===== config.mk =====
export PLATFORM = asap7
export DESIGN_NAME = mod_mul_operand_pipe
export DESIGN_NICKNAME = d
export VERILOG_FILES = /design/src/rtl/mod_mul_operand_pipe.sv
export SDC_FILE = /design/constraint.sdc
export NUM_CORES = 1
export LEC_CHECK = 0
export ABC_CLOCK_PERIOD_IN_PS = 804
export BUFFER_PORTS_ARGS = -buffer_cell BUFx2_ASAP7_75t_R
export CAP_MARGIN = 40
export CORE_ASPECT_RATIO = 0.8
export CORE_MARGIN = 1.5
export CORE_UTILIZATION = 35
export CORNER = BC
export DETAILED_ROUTE_END_ITERATION = 8
export GPL_ROUTABILITY_DRIVEN = 0
export MAX_ROUTING_LAYER = M5
export SYNTH_ARGS = -nofsm -noshare
export SYNTH_HDL_FRONTEND = slang
export SYNTH_SLANG_ARGS = --single-unit

===== constraint.sdc =====
# times in ps, capacitances in fF
create_clock -name clk -period 804 [get_ports clk]
set_input_delay 160.8 -clock clk [delete_from_list [all_inputs] [get_ports clk]]
set_output_delay 160.8 -clock clk [all_outputs]
set_load 2 [all_outputs]

===== src/rtl/mod_mul_operand_pipe.sv =====
// -----------------------------------------------------------------------------
// mod_mul_operand_pipe
//   Pipelined K x K unsigned multiplier that feeds the Barrett reducer. It takes
//   coefficient pairs (a, b) on a valid/ready stream and emits the full 2K-bit
//   product, together with the coefficient index within the polynomial and an
//   end-of-polynomial flag. The whole pipe advances on one global enable, so
//   back-pressure freezes every stage at once and bubbles are preserved.
//
// Parameters
//   Q      modulus shared with the downstream reducer
//   LAT    pipeline depth, accept to out_valid, 1..8
//   N      coefficients per polynomial, power of two
//   K      operand width, $clog2(Q)   (derived)
//   IDX_W  index width, $clog2(N)     (derived)
//
// Ports
//   clk, rst_n             clock, asynchronous active-low reset
//   in_valid/in_ready      input handshake; in_ready depends only on the output side
//   in_a, in_b [K]         operands, expected < Q
//   out_valid/out_ready    output handshake
//   out_prod [2K]          in_a * in_b, exact
//   out_idx [IDX_W]        index of this beat within the polynomial
//   out_last               beat carries index N-1
//   out_err                operand range error on this beat
//   err_sticky             some errored beat has left the pipe since reset
//
// Configuration
//   MODMUL_RANGE_CHECK_EN  defined: flag beats with in_a >= Q or in_b >= Q and
//                          keep a sticky error; undefined: no comparators,
//                          out_err and err_sticky are constant 0.
// -----------------------------------------------------------------------------
module mod_mul_operand_pipe #(
  parameter  int Q     = 12289,
  parameter  int LAT   = 3,
  parameter  int N     = 1024,
  localparam int K     = $clog2(Q),
  localparam int IDX_W = $clog2(N)
) (
  input  logic             clk,
  input  logic             rst_n,
  input  logic             in_valid,
  output logic             in_ready,
  input  logic [K-1:0]     in_a,
  input  logic [K-1:0]     in_b,
  output logic             out_valid,
  input  logic             out_ready,
  output logic [2*K-1:0]   out_prod,
  output logic [IDX_W-1:0] out_idx,
  output logic             out_last,
  output logic             out_err,
  output logic             err_sticky
);

  logic             w_adv;
  logic             w_accept;
  logic [2*K-1:0]   w_prod;

  logic [LAT-1:0]   r_vld;
  logic [2*K-1:0]   r_prod [LAT];
  logic [IDX_W-1:0] r_idx  [LAT];
  logic [IDX_W-1:0] r_cnt;

  // The pipe moves whenever the last slot is empty or being taken; in_ready
  // is exactly that enable and never looks at in_valid.
  assign w_adv    = out_ready || !r_vld[LAT-1];
  assign in_ready = w_adv;
  assign w_accept = in_valid && w_adv;

  // Operands are widened first so the product is the exact 2K-bit value.
  assign w_prod = (2*K)'(in_a) * (2*K)'(in_b);

  // NOTE: data slots are reset too, not just the valid bits, so that out_prod
  // and out_idx are defined (never X) on invalid slots after reset.
  always_ff @(posedge clk or negedge rst_n) begin
    if (!rst_n) begin
      r_vld <= '0;
      for (int i = 0; i < LAT; i++) begin
        r_prod[i] <= '0;
        r_idx[i]  <= '0;
      end
    end else if (w_adv) begin
      // NOTE: non-blocking assignments make every stage read the value its
      // predecessor held before this edge, so the loop order is irrelevant.
      r_vld[0]  <= in_valid;
      r_prod[0] <= w_prod;
      r_idx[0]  <= r_cnt;
      for (int i = 1; i < LAT; i++) begin
        r_vld[i]  <= r_vld[i-1];
        r_prod[i] <= r_prod[i-1];
        r_idx[i]  <= r_idx[i-1];
      end
    end
  end

  // Coefficient index; N is a power of two, so natural overflow is the wrap.
  always_ff @(posedge clk or negedge rst_n) begin
    if (!rst_n) begin
      r_cnt <= '0;
    end else if (w_accept) begin
      r_cnt <= r_cnt + IDX_W'(1);
    end
  end

  assign out_valid = r_vld[LAT-1];
  assign out_prod  = r_prod[LAT-1];
  assign out_idx   = r_idx[LAT-1];
  assign out_last  = (r_idx[LAT-1] == IDX_W'(N - 1));

`ifdef MODMUL_RANGE_CHECK_EN
  // One extra bit so the comparison stays correct when Q is a power of two.
  localparam logic [K:0] QV = (K+1)'(Q);

  logic           w_err;
  logic [LAT-1:0] r_err;
  logic           r_sticky;

  assign w_err = ({1'b0, in_a} >= QV) || ({1'b0, in_b} >= QV);

  always_ff @(posedge clk or negedge rst_n) begin
    if (!rst_n) begin
      r_err <= '0;
    end else if (w_adv) begin
      r_err[0] <= w_err;
      for (int i = 1; i < LAT; i++) begin
        r_err[i] <= r_err[i-1];
      end
    end
  end

  // Sticky only counts errored beats that actually transfer out.
  always_ff @(posedge clk or negedge rst_n) begin
    if (!rst_n) begin
      r_sticky <= 1'b0;
    end else if (r_vld[LAT-1] && out_ready && r_err[LAT-1]) begin
      r_sticky <= 1'b1;
    end
  end

  assign out_err    = r_err[LAT-1];
  assign err_sticky = r_sticky;
`else
  assign out_err    = 1'b0;
  assign err_sticky = 1'b0;
`endif

endmodule

==> key figures, run 1 <==
Clock tree
  • Post-CTS Setup Bufs: 0
  • H-tree depth: 4
  • CTS buffer count: 17
  • TritonCTS clock tree: done
  • Clk sinks: 127
  • Clock edge transition at the registers on the reported setup and hold paths: 10 ps
  • Worst-case clock buffer depth: 2
  • Root Buffer: BUFx8
  • Clk Latency, worst-skew pair: 60 ps
  • Cts hold-fix bufs: 0
  • Post-CTS resize count: 0

Yosys
  • Number of synthesis warnings: 1
  • Primary FF master, synth: DFFASRHQNx1
  • Synth unique cells: 39
  • Yosys reg bits: 127
  • Syn Inst Count: 1402
  • Mapped Area: 177 µm²
  • Syn avg cell area: 0.126 µm²
  • Sequential area share after synthesis: 27.2%
  • Async SR Flop Fraction: 100%

Worst setup path
  • Crit Path Max Fanout: 17
  • Worst setup EP type: flip-flop
  • WS Path Type: input port to flip-flop
  • Crit-path leading delay family: adder cells
  • Critical path arrival: 757 ps
  • Data required time of the critical path: 842 ps
  • Crit-path cells: BUFx2, AND2x2, FAx1, INVx1, FAx1, INVx1, FAx1, INVx1, FAx1, INVx1, FAx1, INVx1, FAx1, XOR2x2, NAND2x1, OR3x1, OA33x2, OA211x2, OR3x1, OA211x2, OA21x2, OR3x1, AOI22x1
  • Register-to-register setup slack: 468 ps
  • CP bufs+invs: 6
  • Critical path's largest stage delay: 72 ps
  • CP startpoint kind: input port
  • Most frequent CP cell: FAx1
  • CP max stage cell: FAx1

Die
  • Initial Util: 35.3%
  • DIE HEIGHT: 23.1 µm
  • Boundary pin count: 75
  • Row cnt: 74
  • Die area: 651 µm²
  • Die width: 28.2 µm
  • Core area: 502 µm²

Status
  • Status: finished, final reports clean

Routing
  • Mean routed wirelength per cell: 1.83 µm
  • Initial DRC count: 243
  • WL final: 3160 µm
  • First-pass iteration count of the detailed router: 3
  • DRC viols: 0
  • Antenna-violating nets left: 0
  • Vias: 10800
  • Via/cell ratio: 6.23

Finish
  • Design Area, Final: 194 µm²
  • Fin nets: 1695
  • Area growth from synthesis to layout: 9.80%
  • Share of layout cells above drive strength 1: 38.7%
  • N_diodes: 0
  • Commonest non-fill, non-tap cell in the layout: INVx1
  • Most frequent cells in the layout: 267 x INVx1, 246 x AND2x2, 137 x FAx1, 127 x DFFASRHQNx1, 127 x TIEHIx1

GRT
  • Vias in the first global route: 10600
  • Largest net degree at the start of global routing: 98
  • Total congestion overflow: 0
  • First-pass GRT wire length: 5300 µm
  • Total GRT Usage: 7.94%

STA
  • Worst Clk Skew: 5.38 ps
  • Period Utilization, post-route: 89.4%
  • RSZ-0062 raised after global routing: false
  • Slew margin rel.: 58.4%
  • Final Hold Viols: 0
  • Fmax: 1390 MHz
  • Slew Limit Fails: 0
  • Min Clock Period, post-route: 719 ps
  • Worst Tran Pin Value: 133 ps
  • Setup TNS: 0 ps
  • Finish-stage setup viols: 0

Pwr
  • VDD IR max: 6.73 mV
  • Clk pwr share: 11.0%
  • Switching power: 1230 µW
  • Pwr dens: 15300 nW/µm²
  • Net Sw Frac: 41.4%
  • Pint: 1750 µW
  • Sequential cell fraction of total power: 17.2%
  • Part of the power in combinational logic: 71.8%
  • Leakage: 0.123 µW

Placement
  • Post-DP HPWL: 2570 µm
  • Port Buffers: 72
  • Placed Area: 188 µm²

Worst hold path
  • Worst hold path type: flip-flop to flip-flop

Flow run
  • Max cap viols: 0
per-stage QoR:
step	setup WS [ps]	hold slack [ps]	total power (µW)	std cells	util (%)
2_1_floorplan	45.8	35.6	2480	1529	-
3_3_place_gp	27.9	36.6	2660	1689	37.1
3_5_place_dp	29.6	36.5	2680	1693	37.4
4_1_cts	85.1	34.2	3000	1725	38.8
5_1_grt	57.4	34.4	3110	1725	38.8
6_report	85.3	32.3	2980	1725	38.8
sequential cells by signal (all words and copies together) (netlist names):
name      flops
out_idx      10
out_prod     28
r_cnt        10
r_idx        20
r_prod       56
r_vld         3
final timing paths:
path,from,end,depth (start not counted)
worst max-delay path,in_b[3],r_prod[83]$_DFFE_PN0P_,23
max in group asynchronous,rst_n,r_prod[70]$_DFFE_PN0P_,3
worst min-delay path,r_vld[1]$_DFFE_PN0P_,r_vld[2]$_DFFE_PN0P_,1
worst min register to register,r_vld[1]$_DFFE_PN0P_,r_vld[2]$_DFFE_PN0P_,1
min in group asynchronous,rst_n,out_idx[7]$_DFFE_PN0P_,2
worst max register to register,r_vld[2]$_DFFE_PN0P_,r_cnt[9]$_DFFE_PN0P_,9
layout make-up:
type	instances	area, µm²
fill	2410	307
clock inverter	15	1.57
sequential	127	48.1
clock buffer	17	5.31
tie	129	5.64
timing repair buffer	82	7.13
multi-input combinational	901	110
tap	186	5.42
inverter	268	11.8
logic make-up after synthesis:
kind of cell,after synthesis,synth area share (%)
AND/OR/NAND/NOR,448,22.6
adder cells (fa/ha/maj),160,17.5
flip-flops,127,27.2
XOR/XNOR,115,10.4
other,2,0.0494
buffers and inverters,372,10.9
AO/OA/AOI/OAI,178,11.3
synth_stat cells, types with 18 or more instances:
master | instances | area, µm²
BUFx2 | 103 | 7.51
INVx1 | 268 | 11.7
AOI21x1 | 59 | 6.88
NOR2x1 | 38 | 3.32
AO21x1 | 26 | 2.27
FAx1 | 137 | 28.0
XOR2x2 | 36 | 5.77
AND3x1 | 18 | 1.57
MAJx2 | 23 | 3.02
NAND2x1 | 75 | 6.56
AND2x2 | 246 | 21.5
OA21x2 | 51 | 5.21
OR3x1 | 23 | 2.01
OR2x2 | 27 | 2.36
XNOR2x2 | 75 | 12.0
DFFASRHQNx1 | 127 | 48.1
per-layer routing:
metal / part of all wire, % / GRT usage, % / up-vias / wire [µm]
M3: 47 / 11.6 / 396 / 1500
M2: 45 / 16.0 / 6296 / 1420
M4: 5.7 / 1.08 / 54 / 181
M7: 0 / - / - / 0
M1: - / - / 4008 / -
M5: 1.8 / 1.02 / 0 / 58
M6: 0 / - / 0 / 0
power by group through the flow:
stage                     combinational, µW  sequential (µW)  clock, µW
after floorplan                        1980              508          0
after global placement                 2140              520          0
after detailed placement               2150              521          0
after CTS                              2160              516        330
after global routing                   2250              523        340
final                                  2140              514        327
No activity file was read; power rests on OpenSTA's default activity.
==> inputs of run 2 (changes only) <==
- CORE_UTILIZATION: 35 -> 58
- GPL_TIMING_DRIVEN: unset -> 0
- PLACE_DENSITY: unset -> 0.78
==> run 2 against run 1 <==
Die area shrank 35%. Sequential power about the same. Combinational power hardly changed. Power down 1.8%. Worst hold slack gained 2.3 ps. Non-clock buffer count up 90. Final cell count grew 1.0%. Register-to-register slack gained 25 ps.
==> key figures, run 2 (same netlist as run 1, synthesis figures left out) <==
Die
  • Row cnt: 57
  • Initial Util: 59.0%
  • Boundary pin count: 75
  • Die width: 22.5 µm
  • DIE HEIGHT: 18.6 µm
  • Die area: 420 µm²
  • Core area: 300 µm²

STA
  • Worst Tran Pin Value: 101 ps
  • Fmax: 1340 MHz
  • Finish-stage setup viols: 0
  • Slew Limit Fails: 0
  • Min Clock Period, post-route: 746 ps
  • Period Utilization, post-route: 92.8%
  • Final worst slack: 57.9 ps
  • Final Hold Viols: 0
  • Worst Clk Skew: 4.34 ps
  • Setup TNS: 0 ps
  • Slew margin rel.: 68.4%
  • RSZ-0062 raised after global routing: false

Placement
  • Placed Area: 191 µm²
  • Pre-CTS setup slack: -2.58 ps
  • Post-DP HPWL: 2720 µm
  • Port Buffers: 66

Finish
  • Fill cell instance count of the final layout: 1564
  • Commonest non-fill, non-tap cell in the layout: INVx1
  • Share of layout cells above drive strength 1: 42.0%
  • N_diodes: 0
  • Area growth from synthesis to layout: 11.0%
  • Seq. cell area: 48.1 µm²
  • Multi-input logic area: 110 µm²
  • Fin nets: 1785
  • Fin util: 65.5%
  • Design Area, Final: 197 µm²
  • Most frequent cells in the layout: 268 x INVx1, 246 x AND2x2, 170 x BUFx2, 137 x FAx1
  • Max reg flops: 56
  • Top reg by flops: r_prod

Pwr
  • Clk pwr share: 8.5%
  • Sequential cell fraction of total power: 17.5%
  • Pwr dens: 14900 nW/µm²
  • Leakage: 0.125 µW
  • Part of the power in combinational logic: 74.0%
  • Pint: 1720 µW
  • VDD IR max: 11.4 mV
  • Net Sw Frac: 41.3%
  • Switching power: 1210 µW

Routing
  • First-pass iteration count of the detailed router: 4
  • DRC viols: 0
  • Antenna-violating nets left: 0
  • Vias: 11500
  • Initial DRC count: 283
  • Mean routed wirelength per cell: 1.86 µm
  • WL final: 3240 µm
  • Via/cell ratio: 6.61

Worst setup path
  • Crit Path Max Fanout: 10
  • WS Path Type: input port to flip-flop
  • R2R cell count: 9
  • Data required time of the critical path: 846 ps
  • Worst setup EP type: flip-flop
  • CP startpoint kind: input port
  • Critical path arrival: 789 ps

GRT
  • First-pass GRT wire length: 5330 µm
  • Vias in the first global route: 11100
  • Largest net degree at the start of global routing: 56
  • M3 Usage GRT: 19.7%
  • Grt M4 use: 1.91%
  • Total GRT Usage: 12.6%
  • Total congestion overflow: 0
  • Grt M2 use: 23.9%
  • Most used routing layer: M2

Clock tree
  • Worst-case clock buffer depth: 2
  • Post-CTS resize count: 0
  • CTS buffer count: 17
  • Root Buffer: BUFx4
  • Clk sinks: 127
  • TritonCTS clock tree: done
  • H-tree depth: 4
  • Cts hold-fix bufs: 0
  • Clk Latency, worst-skew pair: 62 ps
  • Clock edge transition at the registers on the reported setup and hold paths: 11 ps
  • Post-CTS Setup Bufs: 0

Status
  • Status: finished, final reports clean

Worst hold path
  • Hold depth: 1
  • Worst hold path type: flip-flop to flip-flop

Flow run
  • Max cap viols: 0
==> run 2: final timing paths <==
| path | from | end | slack [ps] |
|---|---|---|---|
| max | in_b[2] | r_prod[83]$_DFFE_PN0P_ | 58 |
| min | r_vld[1]$_DFFE_PN0P_ | r_vld[2]$_DFFE_PN0P_ | 35 |
| max reg2reg | r_vld[2]$_DFFE_PN0P_ | r_cnt[9]$_DFFE_PN0P_ | 493 |
| min reg2reg | r_vld[1]$_DFFE_PN0P_ | r_vld[2]$_DFFE_PN0P_ | 35 |
| max in group asynchronous | rst_n | out_prod[4]$_DFFE_PN0P_ | 593 |
| min in group asynchronous | rst_n | out_prod[19]$_DFFE_PN0P_ | 105 |
==> run 2: power by group through the flow <==
| stage | sequential (µW) | combinational [µW] | clock, µW |
|---|---|---|---|
| after floorplan | 508 | 1980 | 0 |
| after global placement | 519 | 2150 | 0 |
| after detailed placement | 519 | 2170 | 0 |
| after CTS | 514 | 2180 | 250 |
| after global routing | 520 | 2270 | 257 |
| final | 514 | 2170 | 249 |
==> run 2: critical path, stage by stage <==
cell and delay, ps:
BUFx2 21, BUFx2 28, AND2x2 22, FAx1 28, INVx1 14, FAx1 30, INVx1 14, FAx1 32
INVx1 15, FAx1 35, INVx1 15, FAx1 31, INVx1 14, FAx1 71, XOR2x2 41, NAND2x1 10
OR3x1 27, OA33x2 30, OA211x2 28, OR3x1 27, OA211x2 32, OA21x2 23, OR3x1 23, AOI22x1 10
==> run 2: cell type report <==
class                           count  area share [%]
Buffer                            104            3.89
Clock buffer                       21            2.00
Clock inverter                     11           0.608
Inverter                          268            5.96
Multi-Input combinational cell    901            55.7
Sequential cell                   127            24.5
Tap cell                          114            1.69
Tie cell                          129            2.87
Timing Repair Buffer               68            2.78
==> run 2: per-layer routing <==
layer / vias to the layer above / routed length, µm
M2: 6581 / 1170
M6: 0 / 0
M5: 0 / 73
M7: - / 0
M3: 688 / 1620
M4: 77 / 382
M1: 4181 / -
==> run 2: through the flow <==
step | hold WS, ps | total power (µW) | instances
floorplan | 35.6 | 2480 | 1529
CTS | 34.9 | 2940 | 1743
detailed placement | 37.4 | 2690 | 1711
finish | 34.6 | 2930 | 1743
global placement | 36.2 | 2670 | 1709
global route | 35.5 | 3050 | 1743
